$ cat src/rtl/hazard_ctrl.sv
// Pipeline hazard controller: load-use stalls, data-memory wait freezes,
// branch flushes (including flushes deferred across a stall), statistics
// counters and a sticky memory-wait timeout flag.
module hazard_ctrl #(
  parameter int unsigned TIMEOUT = 255
) (
  input  logic        clk_i,
  input  logic        rst_i,
  input  logic [4:0]  ifid_rs_i,
  input  logic [4:0]  ifid_rt_i,
  input  logic        idex_memread_i,
  input  logic [4:0]  idex_rt_i,
  input  logic        branch_taken_i,
  input  logic        dmem_req_i,
  input  logic        dmem_ready_i,
  output logic        pc_write_o,
  output logic        ifid_stall_o,
  output logic        ifid_flush_o,
  output logic        idex_bubble_o,
  output logic        freeze_o,
  output logic [15:0] stall_cnt_o,
  output logic [15:0] flush_cnt_o,
  output logic        err_timeout_o
);

  typedef enum logic [0:0] {StRun, StMwait} state_e;

  state_e      state_q, state_d;
  logic        pending_flush_q, pending_flush_d;
  logic [7:0]  wait_cnt_q, wait_cnt_d;
  logic [15:0] stall_cnt_q, stall_cnt_d;
  logic [15:0] flush_cnt_q, flush_cnt_d;
  logic        err_timeout_q, err_timeout_d;

  logic load_use;
  logic mem_wait;
  logic flush_req;

  // Hazard detection; r0 is hardwired zero so it never creates a dependency.
  always_comb begin
    load_use  = idex_memread_i && (idex_rt_i != 5'd0) &&
                ((idex_rt_i == ifid_rs_i) || (idex_rt_i == ifid_rt_i));
    mem_wait  = (state_q == StMwait) ? !dmem_ready_i : (dmem_req_i && !dmem_ready_i);
    flush_req = branch_taken_i || pending_flush_q;
  end

  // Control outputs: one action per cycle, mem_wait > load_use > flush.
  always_comb begin
    pc_write_o    = 1'b1;
    ifid_stall_o  = 1'b0;
    ifid_flush_o  = 1'b0;
    idex_bubble_o = 1'b0;
    freeze_o      = 1'b0;
    if (!rst_i) begin
      if (mem_wait) begin
        pc_write_o   = 1'b0;
        ifid_stall_o = 1'b1;
        freeze_o     = 1'b1;
      end else if (load_use) begin
        pc_write_o    = 1'b0;
        ifid_stall_o  = 1'b1;
        idex_bubble_o = 1'b1;
      end else if (flush_req) begin
        ifid_flush_o = 1'b1;
      end
    end
  end

  // Next-state: FSM, deferred flush, wait counter, statistics, timeout.
  always_comb begin
    state_d         = state_q;
    pending_flush_d = pending_flush_q;
    wait_cnt_d      = wait_cnt_q;
    stall_cnt_d     = stall_cnt_q;
    flush_cnt_d     = flush_cnt_q;
    err_timeout_d   = err_timeout_q;

    if (mem_wait || load_use) begin
      if (stall_cnt_q != 16'hFFFF) stall_cnt_d = stall_cnt_q + 16'd1;
      // A branch resolved while stalled must not be lost; replay it later.
      if (branch_taken_i) pending_flush_d = 1'b1;
    end else if (flush_req) begin
      if (flush_cnt_q != 16'hFFFF) flush_cnt_d = flush_cnt_q + 16'd1;
      pending_flush_d = 1'b0;
    end

    case (state_q)
      StRun: begin
        if (dmem_req_i && !dmem_ready_i) begin
          state_d    = StMwait;
          wait_cnt_d = 8'd0;
        end
      end
      StMwait: begin
        if (dmem_ready_i) begin
          state_d = StRun;
        end else if (wait_cnt_q != 8'hFF) begin
          wait_cnt_d = wait_cnt_q + 8'd1;
        end
      end
      default: state_d = StRun;
    endcase

    // Timeout only flags; the FSM keeps waiting for ready.
    if ((state_d == StMwait) && (32'(wait_cnt_d) == TIMEOUT)) err_timeout_d = 1'b1;
  end

  // State registers with synchronous active-high reset.
  always_ff @(posedge clk_i) begin
    if (rst_i) begin
      state_q         <= StRun;
      pending_flush_q <= 1'b0;
      wait_cnt_q      <= 8'd0;
      stall_cnt_q     <= 16'd0;
      flush_cnt_q     <= 16'd0;
      err_timeout_q   <= 1'b0;
    end else begin
      state_q         <= state_d;
      pending_flush_q <= pending_flush_d;
      wait_cnt_q      <= wait_cnt_d;
      stall_cnt_q     <= stall_cnt_d;
      flush_cnt_q     <= flush_cnt_d;
      err_timeout_q   <= err_timeout_d;
    end
  end

  assign stall_cnt_o   = stall_cnt_q;
  assign flush_cnt_o   = flush_cnt_q;
  assign err_timeout_o = err_timeout_q;

endmodule
$ cat config.mk
export PLATFORM = asap7
export DESIGN_NAME = hazard_ctrl
export DESIGN_NICKNAME = d
export VERILOG_FILES = /design/src/rtl/hazard_ctrl.sv
export SDC_FILE = /design/constraint.sdc
export NUM_CORES = 1
export LEC_CHECK = 0
export ABC_AREA = 1
export CORE_ASPECT_RATIO = 1.1
export CORE_UTILIZATION = 35
export CORNER = WC
export DETAILED_ROUTE_END_ITERATION = 6
export DONT_BUFFER_PORTS = 1
export PLACE_DENSITY = 0.53
export SYNTH_ARGS = -nofsm -noshare
export SYNTH_HDL_FRONTEND = slang
export SYNTH_SLANG_ARGS = --single-unit
$ cat constraint.sdc
# times in ps, capacitances in fF
create_clock -name clk_i -period 740 [get_ports clk_i]
set_clock_uncertainty 5 [all_clocks]
set_input_delay 0 -clock clk_i [delete_from_list [all_inputs] [get_ports clk_i]]
set_output_delay 0 -clock clk_i [all_outputs]
set_load 2 [all_outputs]
==> impl_metrics.tcl, run 1 <==
set metrics [dict create \
    status "completed" \
    crit_buf_inv 1 \
    htree_num_levels 2 \
    synthArstFlopShare_pct 0 \
    synth-seq-area-share_pct 26.7 \
    drtAntennaViolNets 0 \
    hold_path.class "primary input to output pin" \
    wl_m2_um 313 \
    drt_iter0_markers 34 \
    p_per_area_nw_per_um2 2290 \
    synth_most_common_cell "NAND2x1" \
    cap_violations 0 \
    grt_pass1_vias 2821 \
    hold_viol_final 0 \
    ir_drop_v 0.00105 \
    drive_above_1_share_pct 25.3 \
    ys.flop_type "DFFHQNx1" \
    cts_sinks 43 \
    yosysTopAreaCell "DFFHQNx1" \
    clock_latency_ps 86 \
    yosysTopAreaCellShare_pct 26.7 \
    diodes 0 \
    vias 2824 \
    yosysWarningCount 1 \
    pre_cts_ws_ps 195 \
    cts_buffers 5 \
    port_buffers 0 \
    crit_type "flip-flop to flip-flop" \
    synth_nets 387 \
    synth_cell_type_count 27 \
    postCtsSetupBuffers 0 \
    dp_cells 443 \
    dieArea_sq_um 185 \
    slew_violations 0 \
    holdWs_ps 14.6 \
    rsz0062_at_grt "false" \
    synth_area_sq_um 47.1 \
    ctsRootBufferMaster "BUFx4" \
    tightestPinTransition_ps 229 \
    drc 0 \
    setup_slack_ps 194 \
    period_share_pct 73.7 \
    wl_per_cell_um 1.76 \
    worst_path_largest_cell_delay_ps 139 \
    ios 59 \
    fin_cells 468 \
    gp_congestion 0.543 \
    grt_max_degree 37 \
    path_cells "NOR3x2 -> NAND3x1 -> NOR3x2 -> AND3x1 -> BUFx2 -> OAI21x1 -> AOI21x1" \
    crit_path_end_kind "flip-flop" \
    avgSynthCellArea_sq_um 0.129 \
    syn2layout_area_growth_pct 7.50 \
    place.detailed.hpwl_um 603 \
    path_delay_family "simple AND/OR/NAND/NOR gates" \
    die_h_um 14.2 \
    fmax_ghz 1.83 \
    wirelength_um 825 \
    wl_m3_um 394 \
    p_leak_nw 570 \
    start_util_pct 36.0 \
    max-slew-margin-rel_pct 28.5 \
    cp.required_ps 799 \
    grt_use_total_pct 5.81 \
    ys_top_cells_by_count "52 x NAND2x1, 43 x DFFHQNx1, 39 x INVx1, 37 x NOR2x1" \
    cp_max_fo 11 \
    grt_pass1_wl_um 1340 \
    cp-start-kind "flip-flop" \
    wl_m4_um 69 \
    firstDrtPassIters 2 \
    cpMaxStageDelayCell "AND3x1" \
    final_nets 400 \
    period_needed_ps 546 \
    critPathMostFrequentCell "NOR3x2" \
    cts_tree "built" \
    tns_ps 0 \
    synth_seq_cells 43 \
    clockBufferDepth 2 \
    setup_viol 0 \
    grt_overflow 0 \
    core_area_sq_um 131 \
    crit_arrival_ps 604 \
    synth_area_leaders "DFFHQNx1 27%, XOR2x2 12%, NAND2x1 9.7%, NAND3x1 8.9%, AOI21x1 8.4%" \
    via_per_inst 6.03 \
    die_w_um 13.1 \
    row_count 44 \
    clk_pin_slew_worst_paths_ps 38 \
    syn_inst 366 \
]
## logic make-up after synthesis
logic type	count (synthesis)	synth area share [%]
and+or+nand+nor	150	34.6
AOI/OAI and AO/OA	70	16.9
buffers and inverters	67	9.58
DFF	43	26.7
xor gates and xnor gates	36	12.3
## where the power goes
group	total (mW)	switching [mW]	internal (mW)	leakage, nW
sequential	0.0557	0.00102	0.0546	109
clock	0.0446	0.0190	0.0256	23.3
combinational	0.0156	0.00944	0.00573	438
total	0.116	0.0295	0.0860	570
## repair_timing
action,CTS,global route
setup endpoints to repair,0,0
hold buffers,17,0
hold endpoints to repair,43,0
## final cells by class
cell class | count | area, sq um
repair buffers | 20 | 1.66
well taps | 88 | 2.57
inverters | 53 | 2.58
multi-input cells | 256 | 30.0
fillers | 664 | 80.3
flip-flops and latches | 43 | 12.5
clock buffers | 8 | 1.22
## registers in the layout, indices dropped and copies added, names as in the netlist
name / count
err_timeout_o: 1
pending_flush_q: 1
stall_cnt_o: 16
state_q: 1
wait_cnt_q: 8
flush_cnt_o: 16
## per-stage QoR
stage	util (%)	power [mW]	area [sq um]
floorplan	-	0.0729	47.0
global placement	36.6	0.0710	47.9
detailed placement	36.6	0.0710	47.9
CTS	38.6	0.117	50.6
global route	38.6	0.120	50.6
finish	38.6	0.116	50.6
## metal layers
layer | vias to the layer above | global-route usage (%) | share of wire (%)
M6 | 0 | 0 | 0
M4 | 52 | 3.14 | 8.4
M1 | 1172 | - | -
M3 | 95 | 11.6 | 48
M5 | 0 | 2.02 | 5.8
M2 | 1505 | 11.6 | 38
M7 | - | 0 | 0
## path summary, 6_finish.rpt
| kind | startpoint | to | slack [ps] | depth (start not counted) |
|---|---|---|---|---|
| worst max register to register | flush_cnt_o[0] | flush_cnt_o[5] | 194 | 7 |
| worst min register to register | flush_cnt_o[15] | flush_cnt_o[15] | 74 | 1 |
| worst max-delay path | flush_cnt_o[0] | flush_cnt_o[5] | 194 | 7 |
| worst min-delay path | rst_i | ifid_flush_o | 15 | 1 |
## worst register-to-register path: cells and delay by family (launching register included)
| family | cells | stage delay (ps) |
|---|---|---|
| AO/OA/AOI/OAI | 2 | 46 |
| AND/OR/NAND/NOR | 4 | 261 |
| buffers and inverters | 1 | 91 |
| flip-flops | 1 | 123 |
## placed cells by master, fill, tap and decap left out, types with 2 or more instances in the layout
cell type   n
AND2x2      9
AND3x1     10
AO21x1      7
AOI21x1    34
BUFx2      19
BUFx4       5
BUFx8       2
DFFHQNx1   43
INVx1      39
INVx2      13
NAND2x1    52
NAND2x2     3
NAND3x1    26
NOR2x1     37
NOR3x1      4
NOR3x2      2
OAI21x1    28
OR3x1       3
XNOR2x2     2
XOR2x2     34
No activity file was read; power rests on OpenSTA's default activity.
==> run 2, diff against run 1 <==
Clock period 740 ps to 510 ps, I/O delays scaled along.
==> run 2 against run 1 <==
Compared with the run above:
- global-route usage rose by 0.11 points
- largest power group unchanged
- first-iteration DRC count shrank 2.9%
- routed wire length grew 2.5%
- sequential power rose by 44%
- non-clock buffer count is 3 higher
- cell count increased by 0.64%
- sequential share of layout area about the same
- largest cell class unchanged
- critical path depth grew 3
- flip-flop and latch count unchanged
==> impl_metrics.tcl, run 2 (synthesized netlist as in run 1, its figures left out) <==
set metrics [dict create \
    wirelength_um 846 \
    hold_viol_final 0 \
    crit_arrival_ps 536 \
    drtAntennaViolNets 0 \
    grt_use_total_pct 5.91 \
    htree_num_levels 2 \
    cts_tree "built" \
    hold_path.class "primary input to flip-flop" \
    grt_pass1_wl_um 1360 \
    wl_per_cell_um 1.80 \
    cp.required_ps 577 \
    final_nets 403 \
    die_h_um 14.2 \
    row_count 44 \
    rrSetupSlack_ps 41 \
    dieArea_sq_um 185 \
    grt_pass1_vias 2834 \
    cts_sinks 43 \
    pre_cts_ws_ps 51.1 \
    fin_cells 471 \
    grt_overflow 0 \
    crit_type "flip-flop to flip-flop" \
    p_leak_nw 567 \
    max-slew-margin-rel_pct 56.4 \
    r2r_start "stall_cnt_o[4]" \
    start_util_pct 36.0 \
    multiInputGateArea_sq_um 30.0 \
    cap_violations 0 \
    slew_violations 0 \
    power.total_mw 0.156 \
    core_area_sq_um 131 \
    ios 59 \
    ctsRootBufferMaster "BUFx4" \
    grt_max_degree 37 \
    tns_ps 0 \
    place.detailed.hpwl_um 598 \
    final_common_cell "NAND2x1" \
    cts_buffers 5 \
    hold_end "wait_cnt_q[6]" \
    setup_slack_ps 41.2 \
    r2r_end "stall_cnt_o[6]" \
    cp_max_fo 16 \
    most-common-layout-cells "52 x NAND2x1, 43 x DFFHQNx1, 39 x INVx1" \
    die_w_um 13.1 \
    tightestPinTransition_ps 139 \
    drt_iter0_markers 33 \
    period_share_pct 91.9 \
    holdWs_ps 12.2 \
    clockBufferDepth 2 \
    crit_path_end_kind "flip-flop" \
    drc 0 \
    drive_above_1_share_pct 25.8 \
    reg2reg_depth 10 \
    via_per_inst 6.06 \
    vias 2856 \
    clk_pin_slew_worst_paths_ps 41 \
    dp_cells 446 \
    fmax_ghz 2.13 \
    holdPathStages 7 \
    p_per_area_nw_per_um2 3080 \
    min_from "dmem_ready_i" \
    syn2layout_area_growth_pct 7.37 \
    nFillCells 668 \
    port_buffers 0 \
    clock_latency_ps 86 \
    ir_drop_v 0.00125 \
    gp_congestion 0.545 \
    status "completed" \
    rsz0062_at_grt "false" \
    period_needed_ps 469 \
    diodes 0 \
    firstDrtPassIters 4 \
    cp-start-kind "flip-flop" \
    setup_viol 0 \
    seq_area_sq_um 12.5 \
]
==> run 2: changes by cell type in the layout (fill, tap and decap cells not counted) <==
cell and change:
BUFx2 -1, BUFx24 -1, BUFx3 +3, BUFx4f +1, INVx3 +1
==> run 2: how the worst max path moves through the flow <==
| stage | endpoint | cells past startpoint | slack (ps) | startpoint |
|---|---|---|---|---|
| 3_3_place_gp | stall_cnt_o[0] | 9 | 58 | stall_cnt_o[1] |
| 2_1_floorplan | flush_cnt_o[2] | 9 | 77 | flush_cnt_o[1] |
| 3_5_place_dp | flush_cnt_o[2] | 7 | 51 | flush_cnt_o[1] |
| 6_report | stall_cnt_o[6] | 10 | 41 | stall_cnt_o[4] |
| 5_1_grt | stall_cnt_o[6] | 10 | 15 | stall_cnt_o[4] |
| 4_1_cts | stall_cnt_o[6] | 10 | 38 | stall_cnt_o[4] |
==> run 2: report_power, final <==
| part | switching (mW) | internal [mW] | total (mW) |
|---|---|---|---|
| combinational | 0.0143 | 0.00881 | 0.0235 |
| clock | 0.0281 | 0.0237 | 0.0519 |
| sequential | 0.00106 | 0.0792 | 0.0804 |
| total | 0.0434 | 0.112 | 0.156 |
==> run 2: area by class of cell <==
| class | instances | area share (%) |
|---|---|---|
| sequential | 43 | 24.8 |
| inverter | 53 | 5.11 |
| tap | 88 | 5.08 |
| clock buffer | 7 | 1.65 |
| timing repair buffer | 23 | 3.81 |
| multi-input combinational | 256 | 59.4 |
| clock inverter | 1 | 0.144 |
==> run 2: through the flow <==
step	instance area [sq um]	util, %
after global placement	48.2	36.8
after global routing	50.5	38.6
after detailed placement	48.2	36.8
after CTS	50.5	38.6
final	50.5	38.6
after floorplan	47.0	-
==> run 2: timing repair <==
item	4_1_cts	5_1_grt
endpoints found under the setup margin	0	0
hold endpoints to repair	43	0
setup buffers	0	0
hold buffers	17	0
==> run 2: critical path, cell delays in order (launching register included) <==
cell and delay [ps]:
DFFHQNx1 104, INVx2 36, AND3x4 49, NAND3x2 19
NOR2x1 24, AND2x2 41, NAND2x2 19, NAND2x2 73
NAND2x1 32, AOI21x1 21, BUFx2 28
==> run 2: per-layer routing <==
layer	track usage, %	wire length (um)	up-vias
M6	0	0	0
M3	11.8	406	107
M7	0	0	-
M2	11.8	314	1522
M5	2.11	49	0
M1	-	-	1178
M4	3.23	75	49
==> run 3, diff against run 2 <==
Settings changed: ABC_AREA 1 to unset, PLACE_DENSITY 0.53 to unset.
Clock period 510 ps to 480 ps, I/O delays scaled along.
==> run 3 against run 2 <==
Compared with the run above:
- the run now ends with setup timing unresolved
- non-clock buffer count increased by 42
- utilization increased by 3.3 points
- critical path depth decreased by 3
- setup slack got worse by 44 ps
- die area decreased by 20%
- fmax decreased by 3.0%
- sequential power increased by 5.6%
- cell count decreased by 8.1%
- critical endpoint is now flush_cnt_o[10]
==> impl_metrics.tcl, run 3 <==
set metrics [dict create \
    hold_viol_final 0 \
    row_count 39 \
    power.total_mw 0.143 \
    synth_area_sq_um 36.1 \
    dp_cells 390 \
    place.detailed.hpwl_um 589 \
    firstDrtPassIters 4 \
    avgSynthCellArea_sq_um 0.120 \
    start_util_pct 35.7 \
    crit_arrival_ps 542 \
    most-common-layout-cells "66 x BUFx2, 54 x INVx1, 43 x DFFHQNx1" \
    setup_slack_ps -3.16 \
    syn_inst 302 \
    rsz0062_at_grt "true" \
    cpMaxStageDelayCell "DFFHQNx1" \
    synth_area_leaders "DFFHQNx1 35%, INVx1 6.5%, AO21x1 6.3%, AND3x1 4.8%, XOR2x2 4.4%" \
    cts_buffers 5 \
    hold_path.class "primary input to flip-flop" \
    yosysTopAreaCell "DFFHQNx1" \
    via_per_inst 6.48 \
    max-slew-margin-rel_pct 58.9 \
    critPathMostFrequentCell "OR5x1" \
    dieArea_sq_um 148 \
    fmax_ghz 2.07 \
    cp-start-kind "flip-flop" \
    gp_congestion 0.548 \
    vias 2807 \
    synthArstFlopShare_pct 0 \
    cp_max_fo 8 \
    synth-seq-area-share_pct 34.7 \
    drive_above_1_share_pct 34.4 \
    wl_per_cell_um 1.81 \
    ys_top_cells_by_count "54 x INVx1, 43 x DFFHQNx1, 26 x AO21x1, 20 x AND3x1, 17 x BUFx2" \
    violations "setup timing" \
    drc 0 \
    crit_type "flip-flop to flip-flop" \
    synth_cell_type_count 30 \
    clock_latency_ps 83 \
    final_cell_area_sq_um 42.4 \
    path_delay_family "simple AND/OR/NAND/NOR gates" \
    grt.m2_usage_pct 13.6 \
    grt_max_degree 17 \
    use_m3_pct 13.8 \
    crit_buf_inv 1 \
    wirelength_um 783 \
    cap_violations 0 \
    port_buffers 0 \
    grt_pass1_wl_um 1270 \
    diodes 0 \
    wl_m4_um 78 \
    crit_path_end_kind "flip-flop" \
    setup_viol 1 \
    clockBufferDepth 2 \
    tightestPinTransition_ps 132 \
    ctsRootBufferMaster "BUFx2" \
    clk_pin_slew_worst_paths_ps 62 \
    cts_tree "built" \
    drt_iter0_markers 40 \
    synth_nets 323 \
    final_nets 376 \
    period_share_pct 101 \
    p_leak_nw 518 \
    yosysTopAreaCellShare_pct 34.7 \
    grt_overflow 0 \
    ys.flop_type "DFFHQNx1" \
    syn2layout_area_growth_pct 17.4 \
    worst_path_largest_cell_delay_ps 92 \
    ir_drop_v 0.00129 \
    period_needed_ps 483 \
    cts_sinks 43 \
    holdWs_ps 4.34 \
    grtUsagem4_pct 2.72 \
    synth_seq_cells 43 \
    wl_m3_um 387 \
    status "finished, violations left" \
    wl_m2_um 290 \
    drtAntennaViolNets 0 \
    core_area_sq_um 101 \
    synth_most_common_cell "INVx1" \
    fin_cells 433 \
    grt_busiest_layer "M3" \
    ios 59 \
    die_w_um 11.7 \
    slew_violations 0 \
    pre_cts_ws_ps 3.18 \
    htree_num_levels 2 \
    yosysWarningCount 1 \
    die_h_um 12.7 \
    path_cells "OR5x1 -> OR5x1 -> OR4x1 -> AND4x2 -> BUFx6f -> NAND2x2 -> OA211x2" \
    p_per_area_nw_per_um2 3360 \
    placed_cell_area_sq_um 39.1 \
    grt_use_total_pct 6.59 \
    cp.required_ps 539 \
    grt_pass1_vias 2755 \
    final_common_cell "BUFx2" \
]
## run 3: cell types whose count changed after synthesis, moves of 22 or more
cell and delta:
NOR2x1 -22, OAI21x1 -26, NAND2x1 -41, AOI21x1 -28
XOR2x2 -24, NAND3x1 -25
## run 3: cell families after synthesis
family / count (synthesis) / share of synthesized area (%)
simple gates: 111 / 29.5
xor+xnor: 11 / 4.88
compound gates: 64 / 19.8
flops: 43 / 34.7
buf+inv: 73 / 11.1
## run 3: routing by layer
layer  part of all wire, %  vias up
M7                       0        -
M6                       0        0
M5                     3.4        0
M4                      10       35
M3                      49      149
M2                      37     1479
M1                       -     1144
## run 3: final timing paths
path	end	cells past startpoint	start	slack, ps
setup / recovery	flush_cnt_o[10]	7	flush_cnt_o[0]	-3
hold / removal	state_q	5	dmem_req_i	4
setup reg to reg	flush_cnt_o[10]	7	flush_cnt_o[0]	-3
hold reg to reg	flush_cnt_o[14]	1	flush_cnt_o[14]	90
## run 3: repair_timing
action,in CTS,in global routing
hold endpoints to repair,26,1
pin swaps,2,1
hold buffers,31,1
setup endpoints to repair,4,17
resized for setup,0,5
cloned,0,0
setup buffers,2,2
## run 3: cell type report
| cell class | count | area [sq um] |
|---|---|---|
| well taps | 78 | 2.27 |
| flip-flops and latches | 43 | 12.5 |
| clock buffers | 6 | 0.437 |
| multi-input cells | 186 | 19.8 |
| inverters | 54 | 2.36 |
| repair buffers | 65 | 4.99 |
| fillers | 581 | 58.8 |
| clock inverters | 1 | 0.0729 |
## run 3: per-stage QoR
stage | util, % | TNS (ps)
after floorplan | - | -275
after global placement | 38.6 | 0
after detailed placement | 38.6 | 0
after CTS | 41.5 | -4.71
after global routing | 41.9 | -84.2
final | 41.9 | -3.16
## run 3: tightest hold or removal path, stage by stage
cell and delay (ps):
INVx1 11, AOI21x1 22, BUFx2 35, AND2x2 29, BUFx2 26
## run 3: report_power, final
group	switching [mW]	total (mW)	internal [mW]
logic	0.0104	0.0201	0.00935
registers	0.000623	0.0849	0.0841
clock network	0.0268	0.0375	0.0107
total	0.0378	0.143	0.104
